File: src/rtl/syn_fifo_pkg.sv
// Shared constants for the synchronous FIFO family and its read-side stream adapter.
package syn_fifo_pkg;

  localparam int BUF_DEPTH   = 3;
  localparam int BUF_PTR_W   = 2;
  localparam int FIFO_RD_LAT = 1;

  // Advance a circular-buffer pointer, wrapping at BUF_DEPTH.
  function automatic logic [BUF_PTR_W-1:0] ptr_inc(input logic [BUF_PTR_W-1:0] p);
    return (p == BUF_PTR_W'(BUF_DEPTH - 1)) ? '0 : p + BUF_PTR_W'(1);
  endfunction

endpackage

File: src/rtl/syn_fifo_rd_stream_if.sv
// FIFO read port plus downstream valid/ready stream, bundled for the read adapter.
interface syn_fifo_rd_stream_if #(
  parameter int P_DATA_W = 8
);

  logic                i_fifo_empty;
  logic [P_DATA_W-1:0] i_fifo_data;
  logic                o_fifo_rd_en;
  logic                o_valid;
  logic [P_DATA_W-1:0] o_data;
  logic                i_ready;

  // The adapter side: reads the FIFO, sources the stream.
  modport master (
    input  i_fifo_empty, i_fifo_data, i_ready,
    output o_fifo_rd_en, o_valid, o_data
  );

  // The environment side: the FIFO and the stream consumer.
  modport slave (
    output i_fifo_empty, i_fifo_data, i_ready,
    input  o_fifo_rd_en, o_valid, o_data
  );

endinterface

File: src/rtl/stream_elastic_buf3.sv
// Three-entry circular buffer with push/pop/flush; head word is presented on dout.
// When empty, dout keeps the last popped word so the stream data never glitches.
module stream_elastic_buf3
  import syn_fifo_pkg::*;
#(
  parameter int P_DATA_W = 8
) (
  input  logic                 clk,
  input  logic                 rst,
  input  logic                 push,
  input  logic                 pop,
  input  logic                 flush,
  input  logic [P_DATA_W-1:0]  din,
  output logic [P_DATA_W-1:0]  dout,
  output logic [BUF_PTR_W-1:0] level
);

  logic [P_DATA_W-1:0]  mem [BUF_DEPTH];
  logic [BUF_PTR_W-1:0] head;
  logic [BUF_PTR_W-1:0] tail;
  logic [P_DATA_W-1:0]  last_q;
  logic                 do_push;
  logic                 do_pop;

  assign do_push = push && !flush;
  assign do_pop  = pop && (level != '0) && !flush;
  assign dout    = (level != '0) ? mem[head] : last_q;

  // Pointer and occupancy bookkeeping; flush collapses the buffer to empty.
  always_ff @(posedge clk or posedge rst) begin
    if (rst) begin
      head  <= '0;
      tail  <= '0;
      level <= '0;
    end else if (flush) begin
      head  <= '0;
      tail  <= '0;
      level <= '0;
    end else begin
      if (do_push) tail <= ptr_inc(tail);
      if (do_pop)  head <= ptr_inc(head);
      level <= level + BUF_PTR_W'(do_push) - BUF_PTR_W'(do_pop);
    end
  end

  // Entry storage, written at the tail on every accepted push.
  always_ff @(posedge clk or posedge rst) begin
    if (rst) begin
      for (int i = 0; i < BUF_DEPTH; i++) mem[i] <= '0;
    end else if (do_push) begin
      mem[tail] <= din;
    end
  end

  // Remember the word leaving the head so dout holds it once the buffer drains.
  always_ff @(posedge clk or posedge rst) begin
    if (rst) begin
      last_q <= '0;
    end else if (do_pop) begin
      last_q <= mem[head];
    end
  end

endmodule

File: src/rtl/syn_fifo_rd_stream.sv
// Read-side adapter for syn_fifo: issues reads against buffer credits so that
// rd_en never depends on i_ready, and streams the buffered words out.
module syn_fifo_rd_stream
  import syn_fifo_pkg::*;
#(
  parameter int P_DATA_W = 8
) (
  input  logic                 clk,
  input  logic                 rst,
  syn_fifo_rd_stream_if.master bus,
  input  logic                 i_flush,
  output logic [BUF_PTR_W-1:0] o_level
);

  logic [FIFO_RD_LAT-1:0] inflight;
  logic [BUF_PTR_W-1:0]   level;
  logic [BUF_PTR_W:0]     credits_used;

  // A read is outstanding for each cycle of FIFO latency, so it already owns a slot.
  assign credits_used = {1'b0, level} + {{BUF_PTR_W{1'b0}}, inflight};

  // Reset gates the request so the FIFO sees no read while the adapter is held.
  assign bus.o_fifo_rd_en = !rst && !bus.i_fifo_empty && !i_flush &&
                            (credits_used < (BUF_PTR_W + 1)'(BUF_DEPTH));

  assign bus.o_valid = (level != '0);
  assign o_level     = level;

  // Track the read issued last cycle; its data lands on i_fifo_data this cycle.
  always_ff @(posedge clk or posedge rst) begin
    if (rst) begin
      inflight <= '0;
    end else begin
      inflight <= bus.o_fifo_rd_en;
    end
  end

  stream_elastic_buf3 #(
    .P_DATA_W (P_DATA_W)
  ) u_buf (
    .clk   (clk),
    .rst   (rst),
    .push  (inflight),
    .pop   (bus.o_valid && bus.i_ready),
    .flush (i_flush),
    .din   (bus.i_fifo_data),
    .dout  (bus.o_data),
    .level (level)
  );

endmodule

File: src/flat_wrapper.sv
// flat-port wrapper written by rule: the top's interface ports become plain ports
module syn_fifo_rd_stream_flat import syn_fifo_pkg::*;
#(
  parameter int P_DATA_W = 8
)
  (clk, rst, i_flush, o_level, bus_i_fifo_empty, bus_i_fifo_data, bus_i_ready, bus_o_fifo_rd_en, bus_o_valid, bus_o_data);
  syn_fifo_rd_stream_if #(.P_DATA_W(P_DATA_W)) bus_i ();
  input  logic clk;
  input  logic rst;
  input  logic i_flush;
  output logic [BUF_PTR_W-1:0] o_level;
  input wire logic [$bits(bus_i.i_fifo_empty)-1:0] bus_i_fifo_empty;
  input wire logic [$bits(bus_i.i_fifo_data)-1:0] bus_i_fifo_data;
  input wire logic [$bits(bus_i.i_ready)-1:0] bus_i_ready;
  output wire logic [$bits(bus_i.o_fifo_rd_en)-1:0] bus_o_fifo_rd_en;
  output wire logic [$bits(bus_i.o_valid)-1:0] bus_o_valid;
  output wire logic [$bits(bus_i.o_data)-1:0] bus_o_data;
  assign bus_i.i_fifo_empty = bus_i_fifo_empty;
  assign bus_i.i_fifo_data = bus_i_fifo_data;
  assign bus_i.i_ready = bus_i_ready;
  assign bus_o_fifo_rd_en = bus_i.o_fifo_rd_en;
  assign bus_o_valid = bus_i.o_valid;
  assign bus_o_data = bus_i.o_data;
  syn_fifo_rd_stream #(.P_DATA_W(P_DATA_W)) u_core (.clk(clk), .rst(rst), .bus(bus_i), .i_flush(i_flush), .o_level(o_level));
endmodule
File: config.mk
export PLATFORM = ihp-sg13g2
export DESIGN_NAME = syn_fifo_rd_stream_flat
export DESIGN_NICKNAME = d
export VERILOG_FILES = /design/src/rtl/syn_fifo_pkg.sv /design/src/rtl/syn_fifo_rd_stream_if.sv /design/src/rtl/stream_elastic_buf3.sv /design/src/rtl/syn_fifo_rd_stream.sv /design/src/flat_wrapper.sv
export SDC_FILE = /design/constraint.sdc
export NUM_CORES = 1
export LEC_CHECK = 0
export ABC_AREA = 1
export BUFFER_PORTS_ARGS = -buffer_cell sg13g2_buf_2
export CORE_UTILIZATION = 46
export DETAILED_ROUTE_END_ITERATION = 8
export PLACE_DENSITY = 0.69
export SKIP_LAST_GASP = 1
export SLEW_MARGIN = 20
export SYNTH_ARGS = -nofsm -noshare
export SYNTH_HDL_FRONTEND = slang
export SYNTH_SLANG_ARGS = --single-unit
File: constraint.sdc
create_clock -name clk -period 3.4 [get_ports clk]
set_clock_uncertainty 0.1 [all_clocks]
set_input_delay 0.68 -clock clk [delete_from_list [all_inputs] [get_ports clk]]
set_output_delay 0.68 -clock clk [all_outputs]
set_load 0.02 [all_outputs]
# Word level (Yosys, flattened, before mapping)
# Cells that the tools add are included.
dict set report op_classes {
  n_addsub 5
  magnitude_cmp 4
  n_eq_ne 2
  mux 14
  bitwise 2
  n_reduce_logical 14
}
# op n
set op_table {}
lappend op_table {{$mux 8} 4}
lappend op_table {{$bwmux 24} 1}
lappend op_table {{$bmux 8 s2} 1}
lappend op_table {{$demux 8 s2} 1}
lappend op_table {{$mux 2} 7}
lappend op_table {{$logic_and 1x1->1} 8}
lappend op_table {{$ge 3x3->1 const B} 2}
lappend op_table {{$not 2->3} 2}
lappend op_table {{$reduce_bool 2->1} 3}
lappend op_table {{$add 2x1->2 const B} 2}
lappend op_table {{$eq 2x2->1 const B} 2}
lappend op_table {{$add 2x1->3} 1}
lappend op_table {{$logic_not 1->1} 3}
lappend op_table {{$lt 3x1->1 const B} 1}
lappend op_table {{$lt 3x2->1 const B} 1}
lappend op_table {{$add 2x1->2} 1}
lappend op_table {{$sub 2x1->2} 1}
dict set report totals {
  register_bits 39
  in_bits 13
  out_inout_bits 12
  wordCells 49
}

# Logic depth before layout (Yosys ltp)
# Gate-level depths: netlist of run 1.
dict set report logic_depth {
  word_depth 6
  mapped_depth 9
}

# Hierarchy
# From an unflattened synthesis of run 1, not the netlist that was laid out.
dict set report hier_totals {
  cells_unflattened 229
  hier_area_um2 3451.0
}
# module n_inst cells_each area_each_um2
set modules_own_cells {}
lappend modules_own_cells {stream_elastic_buf3 1 219 3324.0}
lappend modules_own_cells {syn_fifo_rd_stream 1 10 127.0}

# Least setup slack after synthesis of run 1
# No wires, ideal clock.
dict set report synth_path {
  kind {input port to output port}
  from {input port i_flush}
  to {output port bus_o_fifo_rd_en}
  arrival_ns 1.033
  slack_ns 1.587
  cell_stages 1
  cell_sequence {nor4_1}
}
dict set report synth_between {
  elab_chain_len 3
}
# element line_no
set synth_lines {}
lappend synth_lines {{from (decl)} flat_wrapper.sv:10} ;# input logic i_flush;
lappend synth_lines {{$logic_not 1->1} syn_fifo_rd_stream.sv:23} ;# assign bus.o_fifo_rd_en = !rst && !bus.i_fifo_empty && !i_flush &&
lappend synth_lines {{$logic_and 1x1->1 (2 in series)} syn_fifo_rd_stream.sv:23}
lappend synth_lines {{to (decl)} flat_wrapper.sv:15} ;# output wire logic [$bits(bus_i.o_fifo_rd_en)-1:0] bus_o_fifo_rd_en;
# Every way passes these cells.

# Worst setup path in the final report of run 1
dict set report layout_path {
  from {register u_core.u_buf.level[1]}
  to {output port bus_o_data[7]}
}
dict set report layout_between {
  elab_chain_len 2
}
# element line_no
set layout_lines {}
lappend layout_lines {{from (decl)} stream_elastic_buf3.sv:15} ;# output logic [BUF_PTR_W-1:0] level
lappend layout_lines {{from (signal assigned)} stream_elastic_buf3.sv:42} ;# level <= level + BUF_PTR_W'(do_push) - BUF_PTR_W'(do_pop);
lappend layout_lines {{$reduce_bool 2->1} stream_elastic_buf3.sv:27} ;# assign dout = (level != '0) ? mem[head] : last_q;
lappend layout_lines {{$mux 8} stream_elastic_buf3.sv:27}
lappend layout_lines {{to (decl)} flat_wrapper.sv:17} ;# output wire logic [$bits(bus_i.o_data)-1:0] bus_o_data;
# Every way passes these cells.

==> reports/metrics.yaml, run 1 <==
outcome:
  outcome: "finished, final reports clean"
finish:
  multi_input_area_sq_mm: 0.00124
  nNetsFinal: 281
  design_area_sq_mm: 0.00379
  drive_above_1_share: 0.169
  nFillCells: 425
  area_growth_syn_to_layout_pct: 11.4
  diodes: 0
  post-route-util: 0.533
  ff_latch_area_sq_mm: 0.00191
placed_design:
  portBuffers: 24
  postPlaceCellArea_sq_mm: 0.00365
  pre_cts_ws_ns: 1.50
  gp_congestion: 0.455
  hpwl_microns: 4300
setup_path:
  timing.rr.end: "u_core.u_buf.last_q[4]"
  startpoint_type: "flop"
  critPathMaxFanout: 7
  r2r_setup_slack_ns: 2.05
  r2r-start: "u_core.u_buf.level[1]"
  required_ns: 2.62
  cp_data_arrival_time_ns: 1.22
  crit_path_end_kind: "output pin"
  reg2regPathDepth: 9
  critPathKind: "flop to output pin"
floorplan:
  die_area_sq_mm: 0.0146
  core_area_sq_mm: 0.00711
  tap-cell-count: 0
  rows: 22
  die_w_microns: 121
  io_pins: 25
  initial_core_util: 0.479
  die_h_microns: 121
worst_hold_path:
  min_to: "u_core.u_buf.mem[8]"
  min_from: "u_core.u_buf.mem[8]"
  holdCritPathClass: "flop to flop"
  whs_path_depth: 2
clock_tree:
  hold_buffers: 0
  path_clk_slew_ns: 0.04
  cts_resized: 0
  cts_setup_buffers: 0
  numCtsBuffers: 9
  cts-root-buf: "buf_4"
  cts_max_level: 3
  cts_tree: "built"
  numClockSinks: 39
  clock_latency_ns: 0.22
  clockBufferDepth: 2
timing:
  drv_fanout: 0
  tightestPinTransition_ns: 0.246
  setup_viol: 0
  drv_slew: 0
  fmax_ghz: 0.499
  fin_ws_ns: 1.40
  setup-tns-final_ns: 0
  rsz0062_at_grt: "false"
  finalHoldViolCount: 0
  maxSlewHeadroom: 0.902
  fin_crit_sh: 0.589
  period_needed_ns: 2.00
synth:
  synth-seq-cells: 39
  seq_area_frac_synth: 0.562
  yosysWarnings: 1
  syn_nets: 236
  synthDistinctLibCells: 19
  syn_area_sq_mm: 0.00340
  synth.avg_cell_area_sq_um: 15.2
  postSynthCellCount: 223
power:
  total_power_mw: 1.15
  leakagePower_nw: 220
  vdd_ir_drop_max_mv: 3.52
  power.density_mw_per_mm2: 304
route:
  routed_wl_microns: 5610
  via_count: 1508
  firstDrtPassIters: 4
  wire_per_inst_microns: 21.0
  via_per_inst: 5.65
  drc: 0
  drtIter0Drc: 58
  ant_nets: 0
grt:
  antenna_found_initial: 0
  grt_usage: 0.0579
  grt_pass1_wl_microns: 9340
  grt_pass1_vias: 1679
  globalRouteOverflowTotal: 0
  grt_start_max_net_pins: 9
flow_run:
  cap_viol_max_count: 0
==> kinds of logic (layout without fill, tap and decap cells) <==
group	after synthesis	in the layout	share of synthesized area
and+or+nand+nor	102	102	0.237
DFF	39	39	0.562
buffers and inverters	35	79	0.0736
xor gates and xnor gates	1	1	0.00427
AOI/OAI and AO/OA	46	46	0.123
==> registers in the layout, summed over array words and instances, names as in the netlist <==
signal               cells
u_core.u_buf.mem        24
u_core.inflight          1
u_core.u_buf.tail        2
u_core.u_buf.level       2
u_core.u_buf.last_q      8
u_core.u_buf.head        2
==> layout by cell type (no fill, tap or decap) <==
cell / synthesis / layout
a21oi_1: 2 / 2
buf_1: 1 / 18
buf_2: 4 / 24
buf_4: 2 / 9
dfrbpq_1: 39 / 39
inv_1: 25 / 26
inv_2: 1 / 1
inv_4: 1 / 1
nand2_1: 72 / 72
nand2_2: 5 / 5
nand3_1: 12 / 12
nor2_1: 4 / 4
nor2_2: 5 / 5
nor2b_1: 2 / 2
nor3_1: 1 / 1
nor4_1: 1 / 1
o21ai_1: 44 / 44
xnor2_1: 1 / 1
==> critical path, stage by stage (launching register included) <==
cell and delay, ns:
dfrbpq_1 0.25, inv_4 0.05, nand2_2 0.08, buf_1 0.15, buf_1 0.18, nand2_1 0.10, o21ai_1 0.06, buf_2 0.12
==> through the flow <==
stage,hold WS [ns],cells
final,0.191,267
after global routing,0.206,267
after CTS,0.194,267
after detailed placement,0.182,257
after global placement,0.177,257
after floorplan,0.168,223
==> metal layers <==
| layer | up-vias | part of all wire | wire (microns) | global-route usage |
|---|---|---|---|---|
| Metal2 | 673 | 0.52 | 2910 | 0.134 |
| Metal1 | 825 | - | - | - |
| Metal5 | - | 0 | 0 | 0 |
| Metal4 | 0 | 0.0096 | 54 | 0 |
| Metal3 | 10 | 0.47 | 2640 | 0.101 |
==> report_power, final <==
part | total, mW | internal (mW) | switching (mW)
registers | 0.758 | 0.737 | 0.0204
clock network | 0.200 | 0.0979 | 0.102
logic | 0.192 | 0.0785 | 0.114
==> cell type report <==
class                   count  area share
clock buffers               9      0.0345
clock inverters             1     0.00144
inverters                  27      0.0407
multi-input cells         149       0.327
flip-flops and latches     39       0.504
repair buffers             42      0.0920
==> cell usage after synthesis, drive strengths merged <==
library cell	instances	area, sq um
nor2b	2	18.1
xnor2	1	14.5
nor3	1	9.07
dfrbpq	39	1910
a21oi	2	18.1
nand2	77	577
inv	27	154
nor2	9	83.5
nor4	1	10.9
o21ai	44	399
buf	8	96.2
nand3	12	109
==> worst max path at each step <==
stage | from | to | slack, ns | cells after the start
after floorplan | i_flush | bus_o_fifo_rd_en | 1.59 | 1
after global placement | i_flush | bus_o_fifo_rd_en | 1.51 | 3
after global routing | u_core.u_buf.level[1] | bus_o_data[7] | 1.25 | 7
final | u_core.u_buf.level[1] | bus_o_data[7] | 1.40 | 7
after detailed placement | i_flush | bus_o_fifo_rd_en | 1.50 | 3
after CTS | u_core.u_buf.level[1] | bus_o_data[7] | 1.38 | 7
Note: power is estimated with default switching activity, not from simulation.
==> inputs of run 2 (changes only) <==
ABC_AREA = 0   (was 1)
PLACE_DENSITY = 0.72   (was 0.69)
clock period = 1.75 ns   (was 3.4 ns; I/O delays follow)
==> run 2 against run 1 <==
Via count decreased by 17%. Final area increased by 0.48%. Sequential share of layout area is 0.24 points lower. Wire length is 0.55% lower. Critical endpoint is now bus_o_data[1]. Largest cell class unchanged. Highest routed layer unchanged.
==> reports/metrics.yaml, run 2 <==
synth:
  syn_nets: 167  # -29%
  synthDistinctLibCells: 23  # +4
  syn_area_sq_mm: 0.00344  # +1.2%
  postSynthCellCount: 154  # -31%
  synthTopCellsByArea: "dfrbpq_1 56%, mux2_1 25%, a21oi_1 4.0%"
  synth_commonest_cells: "48 x mux2_1, 39 x dfrbpq_1, 15 x a21oi_1, 11 x nor2b_1, 7 x nor2_1"
  synth-seq-cells: 39  # unchanged
  synth_ff_type: "dfrbpq_1"
  seq_area_frac_synth: 0.555  # -0.00679
  yosys.area.top_type_share: 0.555  # -0.00679
  yosysWarnings: 1  # unchanged
  yosysMostFrequentCell: "mux2_1"
  synth.avg_cell_area_sq_um: 22.4  # +47%
  yosysTopAreaCell: "dfrbpq_1"
route:
  dr_wl_metal3_microns: 2500  # -5.3%
  wl_metal4_microns: 62  # +15%
  metal2Wirelength_microns: 3010  # +3.5%
  routed_wl_microns: 5580  # -0.55%
  drc: 0  # unchanged
  drtIter0Drc: 53  # -8.6%
  firstDrtPassIters: 4  # unchanged
  via_count: 1246  # -17%
  ant_nets: 0  # unchanged
  wire_per_inst_microns: 28.7  # +37%
  via_per_inst: 6.42  # +14%
timing:
  fin_crit_sh: 0.930
  period_needed_ns: 1.63
  setup_viol: 0  # unchanged
  fmax_ghz: 0.614
  finalHoldViolCount: 0  # unchanged
  maxSlewHeadroom: 0.892  # -0.00988
  setup-tns-final_ns: 0  # unchanged
  fin_ws_ns: 0.122  # -1.28 ns
  drv_fanout: 0  # unchanged
  rsz0062_at_grt: "false"
  drv_slew: 0  # unchanged
  holdWs_ns: 0.162  # -0.0291 ns
  tightestPinTransition_ns: 0.271  # +0.0248 ns
finish:
  post-route-util: 0.533  # about the same
  layout_common_cells: "48 x mux2_1, 39 x dfrbpq_1, 24 x buf_2, 15 x a21oi_1, 12 x buf_1"
  layout_commonest_cell: "mux2_1"
  top_register: "u_core.u_buf.mem"
  diodes: 0  # unchanged
  largestRegisters: "u_core.u_buf.mem (24), u_core.u_buf.last_q (8)"
  drive_above_1_share: 0.206  # +0.0376
  design_area_sq_mm: 0.00381  # +0.48%
  nNetsFinal: 208  # -26%
  largest_register_ffs: 24  # unchanged
  area_growth_syn_to_layout_pct: 10.6
clock_tree:
  clockBufferDepth: 2  # unchanged
  numCtsBuffers: 9  # unchanged
  cts-root-buf: "buf_4"
  cts_tree: "built"
  cts_max_level: 3  # unchanged
  numClockSinks: 39  # unchanged
  clock_latency_ns: 0.22  # about the same
  path_clk_slew_ns: 0.04  # about the same
  cts_setup_buffers: 0  # unchanged
grt:
  grt_usage: 0.0563  # -0.00162
  antenna_found_initial: 0  # unchanged
  grt_start_max_net_pins: 9  # unchanged
  grt_pass1_vias: 1350  # -20%
  globalRouteOverflowTotal: 0  # unchanged
  grt_pass1_wl_microns: 8860  # -5.2%
floorplan:
  die_h_microns: 122  # +0.43%
  die_w_microns: 122  # +0.43%
  die_area_sq_mm: 0.0148  # +0.87%
  core_area_sq_mm: 0.00715  # +0.56%
  io_pins: 25  # unchanged
  tap-cell-count: 0  # unchanged
  initial_core_util: 0.482  # +0.00317
  rows: 22  # unchanged
placed_design:
  portBuffers: 24  # unchanged
  pre_cts_ws_ns: 0.363  # -1.13 ns
  gp_congestion: 0.462  # +1.4%
  postPlaceCellArea_sq_mm: 0.00366  # +0.25%
  hpwl_microns: 4370  # +1.7%
setup_path:
  worst_path_max_delay_cell: "dfrbpq_1"
  startpoint_type: "flop"
  crit_path_end_kind: "output pin"
  worst-path-buf-inv: 2  # -2
  critPathMaxStageDelay_ns: 0.26  # about the same
  critPathTopFamily: "multiplexers"
  crit_top_cell: "mux2_1"
  critPathMaxFanout: 6  # -1
  critPathKind: "flop to output pin"
  cp_cell_sequence: "buf_1 -> mux2_1 -> mux2_1 -> mux2_1 -> buf_2"
  cp_data_arrival_time_ns: 1.18  # -0.04 ns
  required_ns: 1.30  # -1.32 ns
flow_run:
  cap_viol_max_count: 0  # unchanged
power:
  power.density_mw_per_mm2: 560  # +84%
  leakagePower_nw: 230  # +4.5%
  vdd_ir_drop_max_mv: 9.12  # +160%
worst_hold_path:
  holdCritPathClass: "primary input to flop"
outcome:
  outcome: "finished, final reports clean"
==> run 2: cell count changes in the layout (fill, tap and decap cells not counted), sizes merged, moves of 2 or more <==
cell | previous run | this run
a22oi | 0 | 3
mux2 | 0 | 48
nand2b | 0 | 3
nor4 | 1 | 3
nand2 | 77 | 4
nor2b | 2 | 11
inv | 28 | 6
buf | 51 | 47
a21oi | 2 | 15
o21ai | 44 | 3
nand3 | 12 | 0
==> run 2: cells by family after synthesis <==
family / after synthesis / synth area share
simple gates: 33 / 0.0912
buf+inv: 13 / 0.0438
flops: 39 / 0.555
mux: 48 / 0.253
compound gates: 21 / 0.0569
==> run 2: timing repair <==
item	CTS	global route
hold buffers	0	0
endpoints found under the setup margin	0	1
gates resized for setup	0	2
==> run 2: final cells by class <==
type                       count  area (sq um)
sequential                    39          1910
multi-input combinational    102          1380
clock inverter                 1          5.44
timing repair buffer          38           343
fill                         397          3340
inverter                       5          32.7
clock buffer                   9           131
==> run 2: path summary, 6_finish.rpt <==
check	cells past startpoint	to	startpoint	slack, ns
setup reg to reg	5	u_core.u_buf.mem[4]	u_core.inflight	0.40
hold / removal	2	u_core.inflight	bus_i_fifo_empty	0.16
min in group asynchronous	2	u_core.inflight	rst	0.39
setup / recovery	5	bus_o_data[1]	u_core.u_buf.head[1]	0.12
max in group asynchronous	4	u_core.u_buf.last_q[2]	rst	0.78
hold reg to reg	2	u_core.u_buf.last_q[6]	u_core.u_buf.last_q[6]	0.19
==> run 2: per-layer routing <==
metal,part of all wire,global-route usage,vias to the layer above
Metal4,0.011,0,0
Metal3,0.45,0.0937,17
Metal1,-,-,656
Metal2,0.54,0.136,573
Metal5,0,0,-
==> run 2: power breakdown <==
group	internal, mW	total (mW)	switching, mW
clock network	0.190	0.376	0.186
logic	0.172	0.313	0.141
registers	1.39	1.44	0.0576
total	1.75	2.13	0.385
==> run 2: per-stage QoR <==
| step | std cells | total power, mW |
|---|---|---|
| after floorplan | 154 | 1.66 |
| final | 194 | 2.13 |
| after global placement | 184 | 1.75 |
| after CTS | 194 | 2.14 |
| after global routing | 194 | 2.22 |
| after detailed placement | 184 | 1.77 |
==> inputs of run 3 (changes only) <==
REMOVE_ABC_BUFFERS = 1   (was default)
==> run 3 against run 2 <==
Combinational power barely moved. Power fell by 0.37%. Via count did not move. First-iteration DRC count rose by 26%. Core utilization fell by 0.13 points. Wire length fell by 0.45%. Setup slack improved by 0.020 ns. Largest cell class unchanged. Critical path type unchanged. Sequential share of layout area rose by 0.17 points. Final cell count rose by 0.52%. Non-clock buffer count rose by 1.
==> reports/metrics.yaml, run 3 (synthesis gave the netlist of run 2 again) <==
clock_tree:
  cts_setup_buffers: 0  # unchanged
  path_clk_slew_ns: 0.04  # about the same
  hold_buffers: 0  # unchanged
  clockBufferDepth: 2  # unchanged
  numClockSinks: 39  # unchanged
  numCtsBuffers: 9  # unchanged
  cts-root-buf: "buf_4"
  cts_tree: "built"
  cts_max_level: 3  # unchanged
  clock_latency_ns: 0.23  # about the same
  cts_resized: 0  # unchanged
setup_path:
  cp_cell_sequence: "or2_2 -> buf_2 -> buf_1 -> a21oi_1 -> buf_2"
  r2r_setup_slack_ns: 0.54  # +0.14 ns
  worst_path_max_delay_cell: "dfrbpq_1"
  crit_top_cell: "buf_2"
  timing.rr.end: "u_core.u_buf.mem[0]"
  critPathMaxStageDelay_ns: 0.27  # about the same
  reg2regPathDepth: 4  # -1
  worst-path-buf-inv: 3  # +1
  critPathKind: "flop to output pin"
  r2r-start: "u_core.inflight"
  critPathTopFamily: "buffers and inverters"
  cp_data_arrival_time_ns: 1.16  # -0.02 ns
  crit_path_end_kind: "output pin"
  required_ns: 1.30  # about the same
  critPathMaxFanout: 8  # +2
  startpoint_type: "flop"
  cp-startpoint: "u_core.u_buf.level[1]"
floorplan:
  initial_core_util: 0.482  # unchanged
  tap-cell-count: 0  # unchanged
  die_w_microns: 122  # unchanged
  core_area_sq_mm: 0.00715  # unchanged
  rows: 22  # unchanged
  die_area_sq_mm: 0.0148  # unchanged
  io_pins: 25  # unchanged
  die_h_microns: 122  # unchanged
route:
  via_per_inst: 6.39  # -0.51%
  via_count: 1246  # unchanged
  drtIter0Drc: 67  # +26%
  wl_metal4_microns: 72  # +16%
  firstDrtPassIters: 4  # unchanged
  ant_nets: 0  # unchanged
  wire_per_inst_microns: 28.5  # -0.96%
  top_layer: "Metal5"
  metal2Wirelength_microns: 3150  # +4.5%
  routed_wl_microns: 5550  # -0.45%
  dr_wl_metal3_microns: 2310  # -7.8%
  drc: 0  # unchanged
placed_design:
  portBuffers: 24  # unchanged
  pre_cts_ws_ns: 0.296  # -0.0668 ns
  dpl.cell_count: 185  # +0.54%
  hpwl_microns: 4200  # -4.1%
  gp_congestion: 0.504  # +9.1%
timing:
  finalHoldViolCount: 0  # unchanged
  maxSlewHeadroom: 0.888  # -0.00407
  tightestPinTransition_ns: 0.281  # +0.0102 ns
  drv_slew: 0  # unchanged
  fin_crit_sh: 0.919  # -0.0117
  rsz0062_at_grt: "false"
  fmax_ghz: 0.622  # +1.3%
  drv_fanout: 0  # unchanged
  setup_viol: 0  # unchanged
  period_needed_ns: 1.61  # -0.0205 ns
  fin_ws_ns: 0.142  # +0.0205 ns
  holdWs_ns: 0.156  # -0.00662 ns
  setup-tns-final_ns: 0  # unchanged
grt:
  globalRouteOverflowTotal: 0  # unchanged
  grt_pass1_vias: 1359  # +0.67%
  grt_usage: 0.0571  # +0.000844
  antenna_found_initial: 0  # unchanged
  grt_pass1_wl_microns: 8880  # +0.24%
  grt_start_max_net_pins: 9  # unchanged
finish:
  nFillCells: 382  # -3.8%
  ff_latch_area_sq_mm: 0.00191  # about the same
  largestRegisters: "u_core.u_buf.mem (24), u_core.u_buf.last_q (8)"
  area_growth_syn_to_layout_pct: 10.3
  layout_commonest_cell: "mux2_1"
  drive_above_1_share: 0.221  # +0.0143
  nNetsFinal: 209  # +0.48%
  diodes: 0  # unchanged
  fin_cells: 195  # +0.52%
  top_register: "u_core.u_buf.mem"
  multi_input_area_sq_mm: 0.00138  # -0.13%
  largest_register_ffs: 24  # unchanged
  layout_common_cells: "48 x mux2_1, 38 x dfrbpq_1, 28 x buf_2, 15 x a21oi_1"
power:
  vdd_ir_drop_max_mv: 2.04  # -78%
  leakagePower_nw: 232  # +0.89%
  power.density_mw_per_mm2: 559  # -0.14%
worst_hold_path:
  min_to: "u_core.inflight"
  whs_path_depth: 2  # unchanged
  holdCritPathClass: "primary input to flop"
  min_from: "bus_i_fifo_empty"
outcome:
  outcome: "finished, final reports clean"
flow_run:
  cap_viol_max_count: 0  # unchanged
-- run 3: changes by cell type in the layout (fill, tap and decap cells not counted), sizes merged --
cell  delta
buf      +1
-- run 3: power by group --
group	switching, mW	internal, mW	total (mW)
clock	0.191	0.190	0.381
sequential	0.0467	1.38	1.43
combinational	0.140	0.171	0.311
-- run 3: final cells by class --
cell class	instances	share of cell area
clock buffer	9	0.0344
clock inverter	1	0.00143
inverter	5	0.00860
multi-input combinational	102	0.364
sequential	39	0.504
timing repair buffer	39	0.0879
-- run 3: worst max-delay path by stage --
stage,end,slack [ns],cells past startpoint
floorplan,u_core.inflight,0.41,1
CTS,bus_o_data[3],0.04,5
global placement,bus_o_data[5],0.33,5
finish,bus_o_data[3],0.14,5
detailed placement,bus_o_data[3],0.30,5
global route,bus_o_data[3],0.04,5
-- run 3: worst reg2reg max path: stages (launching register included) --
cell and delay (ns):
dfrbpq_1 0.29, nor2b_1 0.21, nand3b_1 0.14, buf_1 0.19, mux2_1 0.17
-- run 3: per-stage QoR --
step,total power [mW],util,instance area [sq um]
floorplan,1.65,-,3320
global placement,1.75,0.512,3660
detailed placement,1.76,0.512,3660
CTS,2.14,0.531,3790
global route,2.22,0.531,3800
finish,2.12,0.531,3800
-- run 3: layer usage --
metal | vias up | global-route usage
Metal5 | - | 0
Metal4 | 3 | 0
Metal3 | 18 | 0.0793
Metal2 | 565 | 0.159
Metal1 | 660 | -
